The PDK used here is IHP SG13G2 with a modified .lib file: the timing, capacitance and power values were changed, while the .lef, .gds and wire RC files are unchanged. All results below are for the modified .lib, and differ from what the original PDK gives.

[src/rtl/pwm_capture.sv]
// PWM receiver: measures high time and period of an asynchronous PWM input in clk cycles,
// and flags a stuck input when no rising edge arrives within TIMEOUT cycles.
module pwm_capture #(
  parameter int unsigned WIDTH       = 8,
  parameter bit          INVERT      = 1'b0,
  parameter int unsigned SYNC_STAGES = 2,
  parameter int unsigned TIMEOUT     = (2 ** (WIDTH + 1)) - 1
) (
  input  logic             clk,
  input  logic             reset_n,
  input  logic             pwm_in,
  output logic [WIDTH-1:0] level_o,
  output logic [WIDTH:0]   period_o,
  output logic             valid_o,
  output logic             stuck_o
);

  localparam int unsigned CW = WIDTH + 1;
  localparam logic [CW-1:0] CNT_MAX   = {CW{1'b1}};
  localparam logic [CW-1:0] TIMEOUT_C = CW'(TIMEOUT);

  typedef enum logic {
    ST_IDLE  = 1'b0,
    ST_ARMED = 1'b1
  } state_t;

  state_t                 state, state_nxt;
  logic [SYNC_STAGES-1:0] sync_q;
  logic                   in_s, in_p, rise, timeout;
  logic [CW-1:0]          per_cnt, per_nxt;
  logic [CW-1:0]          high_cnt, high_nxt;
  logic [WIDTH-1:0]       level_nxt;
  logic [WIDTH:0]         period_nxt;
  logic                   valid_nxt, stuck_nxt;

  // Synchroniser plus one-cycle delay for edge detection
  always_ff @(posedge clk or negedge reset_n) begin
    if (!reset_n) begin
      sync_q <= '0;
      in_p   <= 1'b0;
    end else begin
      sync_q <= {sync_q[SYNC_STAGES-2:0], pwm_in};
      in_p   <= in_s;
    end
  end

  assign in_s    = sync_q[SYNC_STAGES-1] ^ INVERT;
  assign rise    = in_s & ~in_p;
  assign timeout = (per_cnt == TIMEOUT_C);

  // State, counters and result registers
  always_ff @(posedge clk or negedge reset_n) begin
    if (!reset_n) begin
      state    <= ST_IDLE;
      per_cnt  <= '0;
      high_cnt <= '0;
      level_o  <= '0;
      period_o <= '0;
      valid_o  <= 1'b0;
      stuck_o  <= 1'b0;
    end else begin
      state    <= state_nxt;
      per_cnt  <= per_nxt;
      high_cnt <= high_nxt;
      level_o  <= level_nxt;
      period_o <= period_nxt;
      valid_o  <= valid_nxt;
      stuck_o  <= stuck_nxt;
    end
  end

  // Rise takes priority over timeout; first rise after idle only arms
  always_comb begin
    state_nxt  = state;
    per_nxt    = per_cnt;
    high_nxt   = high_cnt;
    level_nxt  = level_o;
    period_nxt = period_o;
    valid_nxt  = 1'b0;
    stuck_nxt  = stuck_o;
    if (rise) begin
      state_nxt = ST_ARMED;
      per_nxt   = CW'(1);
      high_nxt  = CW'(1);
      if (state == ST_ARMED) begin
        period_nxt = per_cnt;
        level_nxt  = high_cnt[WIDTH] ? {WIDTH{1'b1}} : high_cnt[WIDTH-1:0];
        stuck_nxt  = 1'b0;
        valid_nxt  = 1'b1;
      end
    end else if (timeout) begin
      state_nxt  = ST_IDLE;
      per_nxt    = CW'(1);
      high_nxt   = CW'(in_s);
      level_nxt  = in_s ? {WIDTH{1'b1}} : {WIDTH{1'b0}};
      period_nxt = '0;
      stuck_nxt  = 1'b1;
      valid_nxt  = 1'b1;
    end else begin
      if (per_cnt != CNT_MAX) per_nxt = per_cnt + CW'(1);
      if (in_s && (high_cnt != CNT_MAX)) high_nxt = high_cnt + CW'(1);
    end
  end

endmodule

[config.mk]
export PLATFORM = ihp-sg13g2
export DESIGN_NAME = pwm_capture
export DESIGN_NICKNAME = d
export VERILOG_FILES = /design/src/rtl/pwm_capture.sv
export SDC_FILE = /design/constraint.sdc
export NUM_CORES = 1
export LEC_CHECK = 0
export BUFFER_PORTS_ARGS = -buffer_cell sg13g2_buf_2
export CAP_MARGIN = 20
export CORE_UTILIZATION = 45
export CTS_CLUSTER_DIAMETER = 40
export DETAILED_ROUTE_END_ITERATION = 10
export LIB_FILES = /design/modified/sg13g2_stdcell_typ_1p20V_25C.lib
export PLACE_DENSITY = 0.66
export REMOVE_ABC_BUFFERS = 1
export SLEW_MARGIN = 10
export SYNTH_ARGS = -nofsm -noshare
export SYNTH_HDL_FRONTEND = slang
export SYNTH_SLANG_ARGS = --single-unit
export TNS_END_PERCENT = 1
[constraint.sdc]
create_clock -name clk -period 1.5 [get_ports clk]
set_clock_uncertainty 0.1 [all_clocks]
set_input_delay 0.15 -clock clk [delete_from_list [all_inputs] [get_ports clk]]
set_output_delay 0.15 -clock clk [all_outputs]
set_load 0.03 [all_outputs]
[ihp-sg13g2_excerpts/config.mk]
# From ihp-sg13g2/config.mk (excerpt)
# The design's config.mk overrides what is set with ?=.
export DONT_USE_CELLS += \
sg13g2_lgcp_1 \
sg13g2_sighold \
sg13g2_slgcp_1 \
sg13g2_dfrbp_2
export IO_PLACER_V ?= Metal2
export IO_PLACER_H ?= Metal3
export MIN_ROUTING_LAYER    ?= Metal2
export MAX_ROUTING_LAYER    ?= Metal5
[ihp-sg13g2_excerpts/tech.lef]
# From ihp-sg13g2/lef/sg13g2_tech.lef (excerpt)
LAYER Metal1
  TYPE ROUTING ;
  DIRECTION HORIZONTAL ;
  PITCH 0.42 ;
  WIDTH 0.16 ;
END Metal1
LAYER Metal2
  TYPE ROUTING ;
  DIRECTION VERTICAL ;
  PITCH 0.48 ;
  WIDTH 0.20 ;
END Metal2
LAYER Metal3
  TYPE ROUTING ;
  DIRECTION HORIZONTAL ;
  PITCH 0.42 ;
  WIDTH 0.20 ;
END Metal3
LAYER Metal4
  TYPE ROUTING ;
  DIRECTION VERTICAL ;
  PITCH 0.48 ;
  WIDTH 0.20 ;
END Metal4
LAYER Metal5
  TYPE ROUTING ;
  DIRECTION HORIZONTAL ;
  PITCH 0.42 ;
  WIDTH 0.20 ;
END Metal5
# From ihp-sg13g2/lef/sg13g2_stdcell.lef (excerpt)
SITE CoreSite
  CLASS CORE ;
  SIZE 0.48 BY 3.78 ;
END CoreSite
[ihp-sg13g2_excerpts/setRC.tcl]
# From ihp-sg13g2/setRC.tcl (excerpt)
# Resistance in kohm and capacitance in pF, per um of wire. Final timing uses extracted values instead.
set_layer_rc -layer Metal2 -resistance 2.53519E-03 -capacitance 1.69121E-04
set_layer_rc -layer Metal3 -resistance 1.54329E-03 -capacitance 1.82832E-04
set_layer_rc -layer Metal4 -resistance 6.31424E-04 -capacitance 1.66454E-04
set_layer_rc -layer Metal5 -resistance 6.84051E-04 -capacitance 8.57431E-05
set_wire_rc -signal -resistance 2.07259E-03 -capacitance 1.73072E-04
set_wire_rc -clock -resistance 2.48603E-03 -capacitance 1.44812E-04
[ihp-sg13g2_excerpts/modified/cells.lib]
/* modified .lib: these are not the original PDK's values */
/* An excerpt, not the whole library; the values are the modified ones that the flow read. It holds,
   for a selection of cell families, the type with the most instances after synthesis of the first
   run. It also covers part of the worst setup path after layout of the first run. Some of that
   path's arcs have their delay table, with only the index points near the path's slews and loads.
   Where several tables fit an arc's edges, the slowest sets its delay; tables that set no delay on
   this path are left out. Further tables are examples, with their first few index points only.
   Other cells, attributes and tables are omitted. */
/* /design/modified/sg13g2_stdcell_typ_1p20V_25C.lib (modified) */
library (sg13g2_stdcell_typ_1p20V_25C) {
  delay_model : table_lookup;
  capacitive_load_unit (1,pf);
  leakage_power_unit : "1pW";
  time_unit : "1ns";
  voltage_unit : "1V";
  input_threshold_pct_fall : 50;
  input_threshold_pct_rise : 50;
  nom_voltage : 1.2;
  output_threshold_pct_fall : 50;
  output_threshold_pct_rise : 50;
  slew_lower_threshold_pct_fall : 20;
  slew_lower_threshold_pct_rise : 20;
  slew_upper_threshold_pct_fall : 80;
  slew_upper_threshold_pct_rise : 80;
  power_lut_template (POWER_7x7ds1) {
    variable_1 : input_transition_time;
    variable_2 : total_output_net_capacitance;
  }
  lu_table_template (TIMING_DELAY_7x7ds1) {
    variable_1 : input_net_transition;
    variable_2 : total_output_net_capacitance;
  }
  power_lut_template (passive_POWER_7x1ds1) {
    variable_1 : input_transition_time;
  }
  cell (sg13g2_a21oi_1) {
    area : 9.072;
    cell_leakage_power : 48.0803;
    pin (Y) {
      direction : "output";
      function : "!((A1*A2)+B1)";
      max_capacitance : 0.3;
      timing () {
        related_pin : "A1";
        timing_sense : negative_unate;
        timing_type : combinational;
        cell_rise (TIMING_DELAY_7x7ds1) {
          index_1 ("0.0186, 0.0966, 0.174");
          index_2 ("0.001, 0.0234, 0.039");
          values ( \
            "0.055354, 0.21087, 0.317108", \
            "0.0857244, 0.249171, 0.35591", \
            "0.102349, 0.281373, 0.389471" \
          );
        }
      }
    }
    pin (A1) {
      direction : "input";
      capacitance : 0.0022303;
    }
    pin (A2) {
      direction : "input";
      capacitance : 0.00225662;
    }
    pin (B1) {
      direction : "input";
      capacitance : 0.00212993;
    }
  }
  cell (sg13g2_and4_1) {
    area : 14.5152;
    cell_leakage_power : 101.779;
    pin (X) {
      direction : "output";
      function : "(A*B*C*D)";
      max_capacitance : 0.3;
      timing () {
        related_pin : "D";
        timing_sense : positive_unate;
        timing_type : combinational;
        cell_rise (TIMING_DELAY_7x7ds1) {
          index_1 ("0.0186, 0.0966, 0.174");
          index_2 ("0.001, 0.0234, 0.039");
          values ( \
            "0.120115, 0.191363, 0.230516", \
            "0.144152, 0.215729, 0.254773", \
            "0.161806, 0.234283, 0.273317" \
          );
        }
      }
    }
    pin (A) {
      direction : "input";
      capacitance : 0.00222758;
    }
    pin (B) {
      direction : "input";
      capacitance : 0.00234604;
    }
    pin (C) {
      direction : "input";
      capacitance : 0.00234172;
    }
    pin (D) {
      direction : "input";
      capacitance : 0.0023492;
    }
  }
  cell (sg13g2_buf_1) {
    area : 7.2576;
    cell_leakage_power : 55.1585;
    pin (X) {
      direction : "output";
      function : "A";
      max_capacitance : 0.3;
    }
    pin (A) {
      direction : "input";
      capacitance : 0.00244446;
    }
  }
  cell (sg13g2_buf_4) {
    area : 14.5152;
    pin (X) {
      direction : "output";
      function : "A";
      max_capacitance : 1.2;
      timing () {
        related_pin : "A";
        timing_sense : positive_unate;
        timing_type : combinational;
        cell_rise (TIMING_DELAY_7x7ds1) {
          index_1 ("0.0186, 0.0966, 0.174");
          index_2 ("0.001, 0.0936");
          values ( \
            "0.0928301, 0.191878", \
            "0.147456, 0.248054", \
            "0.18611, 0.289948" \
          );
        }
      }
    }
    pin (A) {
      direction : "input";
      capacitance : 0.00399832;
    }
  }
  cell (sg13g2_dfrbpq_1) {
    area : 48.9888;
    cell_leakage_power : 275.679;
    pin (Q) {
      direction : "output";
      function : "IQ";
      max_capacitance : 0.3;
      timing () {
        related_pin : "CLK";
        timing_sense : non_unate;
        timing_type : rising_edge;
        cell_rise (TIMING_DELAY_7x7ds1) {
          index_1 ("0.0186, 0.0966");
          index_2 ("0.0234, 0.039, 0.0648");
          values ( \
            "0.172814, 0.2066, 0.262659", \
            "0.202568, 0.236445, 0.292224" \
          );
        }
      }
    }
    pin (CLK) {
      direction : "input";
      capacitance : 0.00293586;
      internal_power () {
        rise_power (passive_POWER_7x1ds1) {
          index_1 ("0.0186, 0.0966, 0.174");
          values ( \
            "0.0107154, 0.0103407, 0.0103663" \
          );
        }
      }
    }
    pin (D) {
      direction : "input";
      capacitance : 0.0015048;
    }
    pin (RESET_B) {
      direction : "input";
      capacitance : 0.00539186;
    }
    ff (IQ,IQN) {
      clear : "RESET_B'";
      clocked_on : "CLK";
      next_state : "D";
    }
  }
  cell (sg13g2_inv_1) {
    area : 5.4432;
    cell_leakage_power : 31.5016;
    pin (Y) {
      direction : "output";
      function : "!(A)";
      max_capacitance : 0.3;
      timing () {
        related_pin : "A";
        timing_sense : negative_unate;
        timing_type : combinational;
        cell_rise (TIMING_DELAY_7x7ds1) {
          index_1 ("0.0186, 0.0966");
          index_2 ("0.001, 0.0234");
          values ( \
            "0.0252946, 0.104423", \
            "0.0489951, 0.156676" \
          );
        }
      }
    }
    pin (A) {
      direction : "input";
      capacitance : 0.0029248;
    }
  }
  cell (sg13g2_mux2_1) {
    area : 18.144;
    cell_leakage_power : 135.486;
    pin (X) {
      direction : "output";
      function : "(!S*A0)+(S*A1)";
      max_capacitance : 0.3;
      timing () {
        related_pin : "S";
        timing_sense : negative_unate;
        timing_type : combinational;
        when : "(A0 * !A1)";
        cell_fall (TIMING_DELAY_7x7ds1) {
          index_1 ("0.0186, 0.0966");
          index_2 ("0.001, 0.0234");
          values ( \
            "0.199594, 0.294745", \
            "0.247668, 0.342716" \
          );
        }
      }
      internal_power () {
        related_pin : "S";
        rise_power (POWER_7x7ds1) {
          index_1 ("0.0186, 0.0966, 0.174");
          index_2 ("0.001, 0.0234");
          values ( \
            "0.00789679, 0.00822791", \
            "0.00781732, 0.00813166", \
            "0.00779018, 0.00804292" \
          );
        }
      }
    }
    pin (A0) {
      direction : "input";
      capacitance : 0.00283616;
    }
    pin (A1) {
      direction : "input";
      capacitance : 0.0029423;
    }
    pin (S) {
      direction : "input";
      capacitance : 0.00515132;
    }
  }
  cell (sg13g2_nand2_1) {
    area : 7.2576;
    cell_leakage_power : 56.0595;
    pin (Y) {
      direction : "output";
      function : "!(A*B)";
      max_capacitance : 0.3;
    }
    pin (A) {
      direction : "input";
      capacitance : 0.00225103;
    }
    pin (B) {
      direction : "input";
      capacitance : 0.00232293;
    }
  }
  cell (sg13g2_nand2_2) {
    area : 10.8864;
    pin (Y) {
      direction : "output";
      function : "!(A*B)";
      max_capacitance : 0.6;
      timing () {
        related_pin : "B";
        timing_sense : negative_unate;
        timing_type : combinational;
        cell_rise (TIMING_DELAY_7x7ds1) {
          index_1 ("0.0186, 0.0966, 0.174");
          index_2 ("0.001, 0.0468, 0.078");
          values ( \
            "0.0292891, 0.107486, 0.159203", \
            "0.0580395, 0.15887, 0.212165", \
            "0.0728273, 0.199975, 0.258956" \
          );
        }
      }
    }
    pin (A) {
      direction : "input";
      capacitance : 0.00436146;
    }
    pin (B) {
      direction : "input";
      capacitance : 0.00445624;
    }
  }
  cell (sg13g2_nand4_1) {
    area : 10.8864;
    pin (Y) {
      direction : "output";
      function : "!(A*B*C*D)";
      max_capacitance : 0.3;
      timing () {
        related_pin : "C";
        timing_sense : negative_unate;
        timing_type : combinational;
        cell_fall (TIMING_DELAY_7x7ds1) {
          index_1 ("0.0966, 0.174, 0.3294");
          index_2 ("0.001, 0.0234, 0.039");
          values ( \
            "0.12476, 0.341651, 0.487931", \
            "0.146088, 0.372672, 0.519778", \
            "0.177592, 0.428389, 0.580192" \
          );
        }
      }
    }
    pin (A) {
      direction : "input";
      capacitance : 0.0022394;
    }
    pin (B) {
      direction : "input";
      capacitance : 0.00234807;
    }
    pin (C) {
      direction : "input";
      capacitance : 0.00236267;
    }
    pin (D) {
      direction : "input";
      capacitance : 0.00233949;
    }
  }
  cell (sg13g2_nor2_1) {
    area : 7.2576;
    cell_leakage_power : 68.8265;
    pin (Y) {
      direction : "output";
      function : "!(A+B)";
      max_capacitance : 0.3;
      timing () {
        related_pin : "A";
        timing_sense : negative_unate;
        timing_type : combinational;
        cell_rise (TIMING_DELAY_7x7ds1) {
          index_1 ("0.0186, 0.0966, 0.174");
          index_2 ("0.001, 0.0234, 0.039");
          values ( \
            "0.0369142, 0.152167, 0.231172", \
            "0.0577373, 0.179555, 0.258826", \
            "0.0690518, 0.203452, 0.283735" \
          );
        }
      }
    }
    pin (A) {
      direction : "input";
      capacitance : 0.00228051;
    }
    pin (B) {
      direction : "input";
      capacitance : 0.00218929;
    }
  }
  cell (sg13g2_o21ai_1) {
    area : 9.072;
    cell_leakage_power : 67.1192;
    pin (Y) {
      direction : "output";
      function : "!((A1+A2)*B1)";
      max_capacitance : 0.3;
      timing () {
        related_pin : "A1";
        timing_sense : negative_unate;
        timing_type : combinational;
        cell_rise (TIMING_DELAY_7x7ds1) {
          index_1 ("0.0186, 0.0966");
          index_2 ("0.001, 0.0234, 0.039");
          values ( \
            "0.0775361, 0.259407, 0.383941", \
            "0.110604, 0.296997, 0.42186" \
          );
        }
      }
      internal_power () {
        related_pin : "B1";
        rise_power (POWER_7x7ds1) {
          index_1 ("0.0186, 0.0966");
          index_2 ("0.001, 0.0234");
          values ( \
            "0.0019678, 0.00256453", \
            "0.00178959, 0.00229028" \
          );
        }
      }
    }
    pin (A1) {
      direction : "input";
      capacitance : 0.0030344;
    }
    pin (A2) {
      direction : "input";
      capacitance : 0.00300654;
    }
    pin (B1) {
      direction : "input";
      capacitance : 0.00288867;
    }
  }
  cell (sg13g2_or3_1) {
    area : 12.7008;
    cell_leakage_power : 68.2769;
    pin (X) {
      direction : "output";
      function : "(A+B+C)";
      max_capacitance : 0.3;
      timing () {
        related_pin : "A";
        timing_sense : positive_unate;
        timing_type : combinational;
        cell_rise (TIMING_DELAY_7x7ds1) {
          index_1 ("0.0186, 0.0966");
          index_2 ("0.001, 0.0234");
          values ( \
            "0.0781132, 0.159958", \
            "0.127585, 0.209907" \
          );
        }
      }
    }
    pin (A) {
      direction : "input";
      capacitance : 0.00191973;
    }
    pin (B) {
      direction : "input";
      capacitance : 0.00187045;
    }
    pin (C) {
      direction : "input";
      capacitance : 0.00177828;
    }
  }
  cell (sg13g2_xor2_1) {
    area : 14.5152;
    cell_leakage_power : 160.791;
    pin (X) {
      direction : "output";
      function : "(A^B)";
      max_capacitance : 0.3;
      timing () {
        related_pin : "A";
        timing_sense : non_unate;
        timing_type : combinational;
        cell_rise (TIMING_DELAY_7x7ds1) {
          index_1 ("0.0186, 0.0966");
          index_2 ("0.001, 0.0234");
          values ( \
            "0.0522663, 0.169694", \
            "0.0777322, 0.199153" \
          );
        }
      }
    }
    pin (A) {
      direction : "input";
      capacitance : 0.00586018;
    }
    pin (B) {
      direction : "input";
      capacitance : 0.00523832;
    }
  }
}
The following results are with the modified .lib, not the original.
# Cells and area after synthesis of the first run, for the excerpt's cell types
# synth_cell_usage
lib_cell	n	area_um2
dfrbpq_1	41	2008.5
o21ai_1	21	190.5
inv_1	19	103.4
nand2_1	14	101.6
nor2_1	11	79.8
mux2_1	9	163.3
a21oi_1	8	72.6
xor2_1	5	72.6
nand4_1	5	54.4
buf_1	4	29.0
and4_1	3	43.5
or3_1	2	25.4
nand2_2	1	10.9
other types (13)	30	373.8
total	173	3329.4

# Worst setup path after layout of the first run, arc by arc
# Loads are pin plus wire capacitance. Wire resistance can move a delay away from a plain table lookup.
# layout_launch
path_type	register -> register
launch_clock_arrival_ns	0.3122
# layout_path_arcs
lib_cell	arc	edges	wire_delay_in_ns	input_transition_ns	load_pF	arc_delay_ns	t_out_ns
dfrbpq_1	CLK->Q	rise->rise	0.0000	0.0606	0.0262	0.1948	0.5071
and4_1	D->X	rise->rise	0.0001	0.0875	0.0302	0.2298	0.7369
nand4_1	C->Y	rise->fall	0.0003	0.1198	0.0100	0.2197	0.9570
nand2_2	B->Y	fall->rise	0.0001	0.1726	0.0158	0.1134	1.0704
buf_4	A->X	rise->rise	0.0002	0.0829	0.0480	0.1886	1.2593
mux2_1	S->X	rise->fall	0.0000	0.0836	0.0041	0.2529	1.5122
# layout_path_end
arrival_ns	1.5123
t_required_ns	1.6173
slack_ns	0.1050

The following results are with the modified .lib, not the original.
==> results of run 1 <==
-- synth_stat cells (2+ instances only) --
| cell | n | area [µm²] |
|---|---|---|
| a21o_1 | 2 | 25.4 |
| nand4_1 | 5 | 54.4 |
| mux2_1 | 9 | 163 |
| xnor2_1 | 3 | 43.5 |
| nand3_1 | 8 | 72.6 |
| nor2b_1 | 4 | 36.3 |
| nor2_1 | 11 | 79.8 |
| nor3_1 | 2 | 18.1 |
| buf_8 | 2 | 47.2 |
| and2_1 | 3 | 27.2 |
| inv_1 | 19 | 103 |
| xor2_1 | 5 | 72.6 |
| buf_1 | 4 | 29.0 |
| dfrbpq_1 | 41 | 2010 |
| nand2_1 | 14 | 102 |
| or3_1 | 2 | 25.4 |
| o21ai_1 | 21 | 191 |
| a21oi_1 | 8 | 72.6 |
| and4_1 | 3 | 43.5 |
-- how the worst min path moves through the flow --
stage,startpoint,to,slack (ps),cells after the start
after floorplan,sync_q[0],sync_q[1],40,0
after global placement,sync_q[0],sync_q[1],50,0
after detailed placement,sync_q[0],sync_q[1],40,0
after CTS,sync_q[0],sync_q[1],50,0
after global routing,sync_q[0],sync_q[1],60,0
final,sync_q[0],sync_q[1],50,0
-- logic make-up after synthesis --
kind of cell	share of synthesized area
AO/OA/AOI/OAI	0.0866
AND/OR/NAND/NOR	0.159
flip-flops	0.603
XOR/XNOR	0.0349
multiplexers	0.0490
buffers and inverters	0.0676
-- worst max-delay path, delay by kind of cell, from the launching register on --
family        cells  cell delay (ps)
simple gates      3              560
mux               1              250
flops             1              190
buf+inv           1              190
-- metrics by stage --
step | utilization | setup WS [ps]
2_1_floorplan | - | 203
4_1_cts | 0.518 | 83.7
3_3_place_gp | 0.492 | 175
6_report | 0.519 | 105
3_5_place_dp | 0.492 | 97.6
5_1_grt | 0.519 | 19.4
-- final cells by class --
| cell class | instances | area [µm²] | share of cell area |
|---|---|---|---|
| clock buffer | 9 | 131 | 0.0355 |
| clock inverter | 7 | 38.1 | 0.0103 |
| multi-input combinational | 106 | 1100 | 0.297 |
| inverter | 19 | 103 | 0.0281 |
| sequential | 41 | 2010 | 0.545 |
| timing repair buffer | 35 | 308 | 0.0837 |
-- flip-flops by register name, summed over array words and instances, names as in the netlist --
name	cells
period_o	9
in_p	1
high_cnt	9
valid_o	1
stuck_o	1
state	1
sync_q	2
level_o	8
per_cnt	9
-- repair_timing --
| item | 4_1_cts | 5_1_grt |
|---|---|---|
| hold endpoints to repair | 1 | 0 |
| resized for setup | 0 | 1 |
| setup endpoints to repair | 0 | 2 |
| hold buffers | 1 | 0 |
-- power breakdown --
part           internal [mW]  switching, mW
combinational          0.120          0.162
sequential              1.59         0.0671
clock                  0.231          0.255
-- layer usage --
| metal | global-route usage | part of all wire | up-vias |
|---|---|---|---|
| Metal1 | - | - | 694 |
| Metal4 | 0.000981 | 0.0089 | 0 |
| Metal2 | 0.136 | 0.57 | 570 |
| Metal3 | 0.0676 | 0.43 | 12 |
| Metal5 | 0 | 0 | - |
==> results.cfg, run 1 <==
[sta]
tightest_slew_ps = 287
grt_setup_unrepaired = false
hold_slack_ps = 54.5
slew_viol_final = 0
hold_viol_final = 0
tns_ps = 0
fin_crit_ps = 1390
slew_headroom = 0.885
drv_fanout = 0
period_share = 0.930
setup-violations-final = 0
fmax_mhz = 717

[cells_and_area]
final_cells = 217
final_cell_mix = dfrbpq_1, inv_1, o21ai_1, buf_2, nand2_1
diodes = 0
stdcell_area_mm2 = 0.00369
drive_gt1_frac = 0.152
finalNetCount = 215
syn_to_final_growth_pct = 10.7
fillers = 392
layout_commonest_cell = dfrbpq_1

[floorplanning]
tap_cells = 0
die_h_um = 121
fp.dieArea_mm2 = 0.0146
initial_utilization = 0.469
io-pin-count = 22
fp.coreArea_mm2 = 0.00711
row_count = 22
die_w_um = 121

[run]
maxCapViolations = 0

[worst_setup_path]
critPathCapture = level_o[7]
cp_cell_sequence = and4_1 -> nand4_1 -> nand2_2 -> buf_4 -> mux2_1
crit_required_ps = 1620
endpoint_kind = flop
worstPathMaxFanout = 8
rr_endpoint = level_o[7]
startpoint = per_cnt[0]
worst_path_max_delay_cell = mux2_1
cpPeakStageDelay_ps = 250
r2r_slack_ps = 110
startpoint_type = flop
reg2reg_depth = 5
r2r_start = per_cnt[0]
criticalPathCategory = flop to flop
worst-endpoint-arrival_ps = 1510

[clock_tree]
cts_setup_buffers = 0
clockBufferDepth = 2
cts_max_level = 3
clk_pin_slew_ps = 60
insertion_delay_ps = 310
cts_tree = built
cts_buffers = 9
numClockSinks = 41
clockRootBuffer = buf_4

[synthesis]
synth.distinct_cells = 26
synth_ff_type = dfrbpq_1
syn_area_per_cell_um2 = 19.2
synth-warning-count = 1
synthesis.area_mm2 = 0.00333
synth_cells = 173
synth_seq_cells = 41
ys_seq_area_frac = 0.603

[placement]
dpl-instance-area_mm2 = 0.00349
dp_hpwl_mm = 3.67
gp_congestion = 0.445
io_buffer_count = 21
dp_cells = 200

[routing]
wl_per_cell_um = 22.2
drtIter0Drc = 64
wl_metal3_mm = 2.05
num_vias = 1276
drc = 0
wl_mm = 4.81
viasPerCell = 5.88
wl_metal2_mm = 2.72
wl_metal4_um = 43
postRouteAntennaNets = 0
detail_route.first_pass.iterations = 4

[power_and_ir_drop]
total_power_mw = 2.43
cellLeakagePower_nw = 105
p_per_area_mw_per_mm2 = 659
ir_drop_mv = 3.30

[global_route]
grt_pass1_vias = 1280
antenna_found_initial = 0
grt_pass1_wl_mm = 7.78
grtUsageTotal = 0.0490
overflow = 0
grt_max_degree = 9

[hold_path]
min_path_type = flop to flop

[status]
outcome = completed
No activity file was read; power rests on OpenSTA's default activity.
==> run 2: changes to the inputs <==
--- a/config.mk
+++ b/config.mk
@@ -6,12 +6,12 @@
 export NUM_CORES = 1
 export LEC_CHECK = 0
 export BUFFER_PORTS_ARGS = -buffer_cell sg13g2_buf_2
-export CAP_MARGIN = 20
-export CORE_UTILIZATION = 45
+export CAP_MARGIN = 25
+export CORE_UTILIZATION = 57
 export CTS_CLUSTER_DIAMETER = 40
 export DETAILED_ROUTE_END_ITERATION = 10
 export LIB_FILES = /design/modified/sg13g2_stdcell_typ_1p20V_25C.lib
-export PLACE_DENSITY = 0.66
+export PLACE_DENSITY = 0.81
 export REMOVE_ABC_BUFFERS = 1
 export SLEW_MARGIN = 10
 export SYNTH_ARGS = -nofsm -noshare
The following results are with the modified .lib, not the original.
==> run 2 against run 1 <==
  * First-iteration DRC count down 36%
  * Sequential share of layout area down 0.29 points
  * Final cell count unchanged
  * Sequential power about the same
  * Critical endpoint is now level_o[5]
==> results.cfg, run 2 (same netlist as run 1, synthesis figures left out) <==
[status]
outcome = completed

[floorplanning]
die_w_um = 111
fp.coreArea_mm2 = 0.00545
fp.dieArea_mm2 = 0.0124
initial_utilization = 0.611
io-pin-count = 22
tap_cells = 0
row_count = 19
die_h_um = 111

[routing]
drc = 0
viasPerCell = 5.69
drtIter0Drc = 41
detail_route.first_pass.iterations = 4
num_vias = 1234
postRouteAntennaNets = 0
wl_mm = 4.69
wl_per_cell_um = 21.6

[sta]
slew_headroom = 0.885
fmax_mhz = 755
grt_setup_unrepaired = false
slew_viol_final = 0
hold_slack_ps = 56.7
period_share = 0.883
hold_viol_final = 0
drv_fanout = 0
setup-violations-final = 0
fin_crit_ps = 1320
tightest_slew_ps = 289
tns_ps = 0

[cells_and_area]
final_cells = 217
syn_to_final_growth_pct = 11.3
final_cell_mix = dfrbpq_1, inv_1, buf_2
finalNetCount = 215
reg.largest.list = high_cnt (9), per_cnt (9), period_o (9)
diodes = 0
drive_gt1_frac = 0.175
layout_commonest_cell = dfrbpq_1

[clock_tree]
numClockSinks = 41
cts_tree = built
insertion_delay_ps = 310
clk_pin_slew_ps = 60
cts_buffers = 9
clockBufferDepth = 2
clockRootBuffer = buf_4
cts_max_level = 3

[worst_setup_path]
endpoint_kind = flop
r2r_slack_ps = 180
criticalPathCategory = flop to flop
startpoint_type = flop
worst-endpoint-arrival_ps = 1440
crit_required_ps = 1610
worstPathMaxFanout = 7

[power_and_ir_drop]
p_per_area_mw_per_mm2 = 655
ir_drop_mv = 4.74
cellLeakagePower_nw = 61.7

[global_route]
gr-usage-metal3 = 0.0885
grt_pass1_vias = 1304
overflow = 0
grt_pass1_wl_mm = 7.75
busiest_layer = Metal2
grt_max_degree = 9
antenna_found_initial = 0
grtUsageTotal = 0.0571
gr-usage-metal4 = 0
use_metal2 = 0.147

[placement]
io_buffer_count = 21
dp_hpwl_mm = 3.62
dp_cells = 198
gp_congestion = 0.454

[run]
maxCapViolations = 0

[hold_path]
min_path_type = flop to flop
## run 2: changes by cell type in the layout (fill, tap and decap cells not counted)
cell,previous run,this run
buf_1,12,7
buf_2,21,25
dlygate4sd3_1,1,2
nand2_1,14,13
nand2_2,1,2
## run 2: what timing repair did
item | CTS | global route
setup buffers | 0 | 1
hold buffers | 2 | 0
setup endpoints to repair | 0 | 4
endpoints found under the hold margin | 3 | 0
gates resized for setup | 0 | 1
## run 2: power breakdown
| part | switching (mW) | internal [mW] |
|---|---|---|
| logic | 0.165 | 0.123 |
| clock network | 0.249 | 0.231 |
| registers | 0.0661 | 1.59 |
| total | 0.480 | 1.95 |
## run 2: worst paths after layout
path	from	end	depth (start not counted)
max in group asynchronous	reset_n	high_cnt[5]	4
worst max register to register	per_cnt[0]	level_o[5]	5
worst max-delay path	per_cnt[0]	level_o[5]	5
worst min-delay path	sync_q[0]	sync_q[1]	0
worst min register to register	sync_q[0]	sync_q[1]	0
min in group asynchronous	reset_n	per_cnt[6]	2
## run 2: area by class of cell
class	count	area, µm²
clock buffer	9	131
clock inverter	7	38.1
fill	251	1740
inverter	19	103
multi-input combinational	106	1100
sequential	41	2010
timing repair buffer	35	325
## run 2: critical path, stage by stage, from the launching register on
cell and delay (ps):
dfrbpq_1 190, and4_1 220, nand4_1 220, nand2_2 100, buf_2 160, mux2_1 240
## run 2: metrics by stage
step	worst slack [ps]	util	total power, mW	cell area (µm²)
global route	69.4	0.680	2.52	3710
floorplan	203	-	1.85	3210
CTS	85.4	0.678	2.44	3690
global placement	174	0.641	1.95	3490
finish	175	0.680	2.43	3710
detailed placement	111	0.641	1.97	3490
## run 2: per-layer routing
layer,routed length (µm),vias to the layer above
Metal1,-,692
Metal3,2040,4
Metal2,2620,538
Metal5,0,-
Metal4,24,0
==> run 3: changes to the inputs <==
--- a/config.mk
+++ b/config.mk
@@ -5,13 +5,13 @@
 export SDC_FILE = /design/constraint.sdc
 export NUM_CORES = 1
 export LEC_CHECK = 0
+export ABC_AREA = 1
 export BUFFER_PORTS_ARGS = -buffer_cell sg13g2_buf_2
 export CAP_MARGIN = 25
 export CORE_UTILIZATION = 57
-export CTS_CLUSTER_DIAMETER = 40
 export DETAILED_ROUTE_END_ITERATION = 10
 export LIB_FILES = /design/modified/sg13g2_stdcell_typ_1p20V_25C.lib
-export PLACE_DENSITY = 0.81
+export PLACE_DENSITY = 0.84
 export REMOVE_ABC_BUFFERS = 1
 export SLEW_MARGIN = 10
 export SYNTH_ARGS = -nofsm -noshare
The following results are with the modified .lib, not the original.
==> run 3 against run 2 <==
  * Routed wire length is 12% higher
  * Highest routed layer unchanged
  * Sequential power decreased by 3%
  * Via count increased by 17%
  * Largest cell class unchanged
  * Clock-buffer cell count is the same
  * Power is 1.8% lower
  * Final cell count rose by 24%
  * Setup slack worse by 23 ps
==> results.cfg, run 3 <==
[worst_setup_path]
worst_path_max_delay_cell = buf_2
worst-endpoint-arrival_ps = 1470
criticalPathCategory = flop to flop
cp_cell_sequence = inv_1 -> nor4_2 -> nand2_2 -> nor4_2 -> nor2b_2 -> nor2_2 -> buf_2 -> nor2b_1 -> nor2_1 -> inv_1
rr_endpoint = level_o[0]
critPathCapture = level_o[0]
startpoint = per_cnt[3]
r2r_slack_ps = 150
r2r_start = per_cnt[3]
reg2reg_depth = 10
crit_required_ps = 1620
startpoint_type = flop
cpPeakStageDelay_ps = 210
endpoint_kind = flop
worstPathMaxFanout = 8

[routing]
postRouteAntennaNets = 0
viasPerCell = 5.34
drc = 0
wl_per_cell_um = 19.4
drtIter0Drc = 46
num_vias = 1442
wl_mm = 5.24
detail_route.first_pass.iterations = 4

[cells_and_area]
final_cells = 270
syn_to_final_growth_pct = 13.1
fin_util = 0.680
drive_gt1_frac = 0.274
reg.largest.list = high_cnt (9), per_cnt (9), period_o (9)
diodes = 0
fillers = 293
finalNetCount = 268
layout_commonest_cell = dfrbpq_1
final_cell_mix = dfrbpq_1, inv_1, nor2_1
stdcell_area_mm2 = 0.00405

[global_route]
grt_pass1_vias = 1459
grtUsageTotal = 0.0615
grt_max_degree = 9
overflow = 0
grt_pass1_wl_mm = 8.64
antenna_found_initial = 0

[status]
outcome = completed

[power_and_ir_drop]
p_sw_mw = 0.472
intPower_mw = 1.91
p_per_area_mw_per_mm2 = 589
swShare = 0.198
ir_drop_mv = 2.60
total_power_mw = 2.38
comb_power_share = 0.120
clkPwrFrac = 0.206
cellLeakagePower_nw = 69.5
seqPwrFrac = 0.674

[placement]
io_buffer_count = 21
dpl-instance-area_mm2 = 0.00384
dp_cells = 252
gp_congestion = 0.448
pre_cts_slack_ps = 166
dp_hpwl_mm = 3.98

[sta]
period_share = 0.898
drv_fanout = 0
tns_ps = 0
layout_setup_ws_ps = 152
hold_slack_ps = 56.4
slew_headroom = 0.881
grt_setup_unrepaired = false
fmax_mhz = 742
hold_viol_final = 0
fin_crit_ps = 1350
tightest_slew_ps = 299
setup-violations-final = 0
slew_viol_final = 0

[hold_path]
min_path_type = flop to flop

[floorplanning]
die_h_um = 114
die_w_um = 114
tap_cells = 0
fp.coreArea_mm2 = 0.00595
fp.dieArea_mm2 = 0.0130
io-pin-count = 22
row_count = 20
initial_utilization = 0.601

[synthesis]
synthSimpleGateAreaFrac = 0.308
synth_xor_area_frac = 0.0203
synth-warning-count = 1
synth_compound_area_frac = 0.0355
synth_top_area_share = 0.561
synth_cells = 219
synth_seq_cells = 41
synth_comb_area_leader = simple AND/OR/NAND/NOR gates
synth.distinct_cells = 22
syn_area_per_cell_um2 = 16.3
synth_most_common_cell = dfrbpq_1
synth_ff_type = dfrbpq_1
ys_seq_area_frac = 0.561
muxShareOfSynthArea = 0
synthesis.area_mm2 = 0.00358
yosys-top-cells-area = dfrbpq_1, nor2b_2, nor2_1, nor3_1, nand2_1
synth_common_cells = dfrbpq_1, nor2_1, inv_1
synth_largest_area_cell = dfrbpq_1

[clock_tree]
insertion_delay_ps = 310
clk_pin_slew_ps = 60
cts_max_level = 3
cts_setup_buffers = 0
clockBufferDepth = 2
cts_tree = built
numClockSinks = 41
cts_buffers = 9
clockRootBuffer = buf_4

[run]
maxCapViolations = 0
==> run 3: final cells by class <==
cell class,instances,area [µm²],share of cell area
multi-input cells,137,1300,0.322
flip-flops and latches,41,2010,0.496
repair buffers,39,347,0.0857
clock buffers,9,131,0.0323
clock inverters,7,38.1,0.00942
inverters,37,220,0.0543
==> run 3: critical path: cells and delay by family, from the launching register on <==
kind	cells	cell delay, ps
and+or+nand+nor	7	670
DFF	1	170
buffers and inverters	3	320
==> run 3: per-layer routing <==
| layer | up-vias | routed length [µm] | track usage |
|---|---|---|---|
| Metal1 | 806 | - | - |
| Metal5 | - | 0 | 0 |
| Metal3 | 14 | 2230 | 0.0950 |
| Metal4 | 0 | 37 | 0 |
| Metal2 | 622 | 2970 | 0.159 |
==> run 3: power by group through the flow <==
stage,combinational (mW),sequential (mW),clock (mW)
CTS,0.290,1.61,0.502
detailed placement,0.282,1.63,0
floorplan,0.132,1.67,0
global route,0.316,1.62,0.544
global placement,0.274,1.63,0
finish,0.286,1.61,0.490
==> run 3: worst min path at each step <==
stage               from         to  slack, ps  cells after the start
2_1_floorplan  sync_q[0]  sync_q[1]         40                      0
3_3_place_gp   sync_q[0]  sync_q[1]         40                      0
3_5_place_dp   sync_q[0]  sync_q[1]         40                      0
4_1_cts        sync_q[0]  sync_q[1]         60                      0
5_1_grt        sync_q[0]  sync_q[1]         60                      0
6_report       sync_q[0]  sync_q[1]         60                      0
==> run 3: cell families after synthesis <==
group,Yosys count
AO/OA/AOI/OAI,14
XOR/XNOR,5
buffers and inverters,41
flip-flops,41
AND/OR/NAND/NOR,118
==> run 3: what timing repair did <==
item | in CTS | in global routing
endpoints found under the hold margin | 4 | 0
gates resized for setup | 0 | 1
hold buffers | 2 | 0
endpoints found under the setup margin | 0 | 1
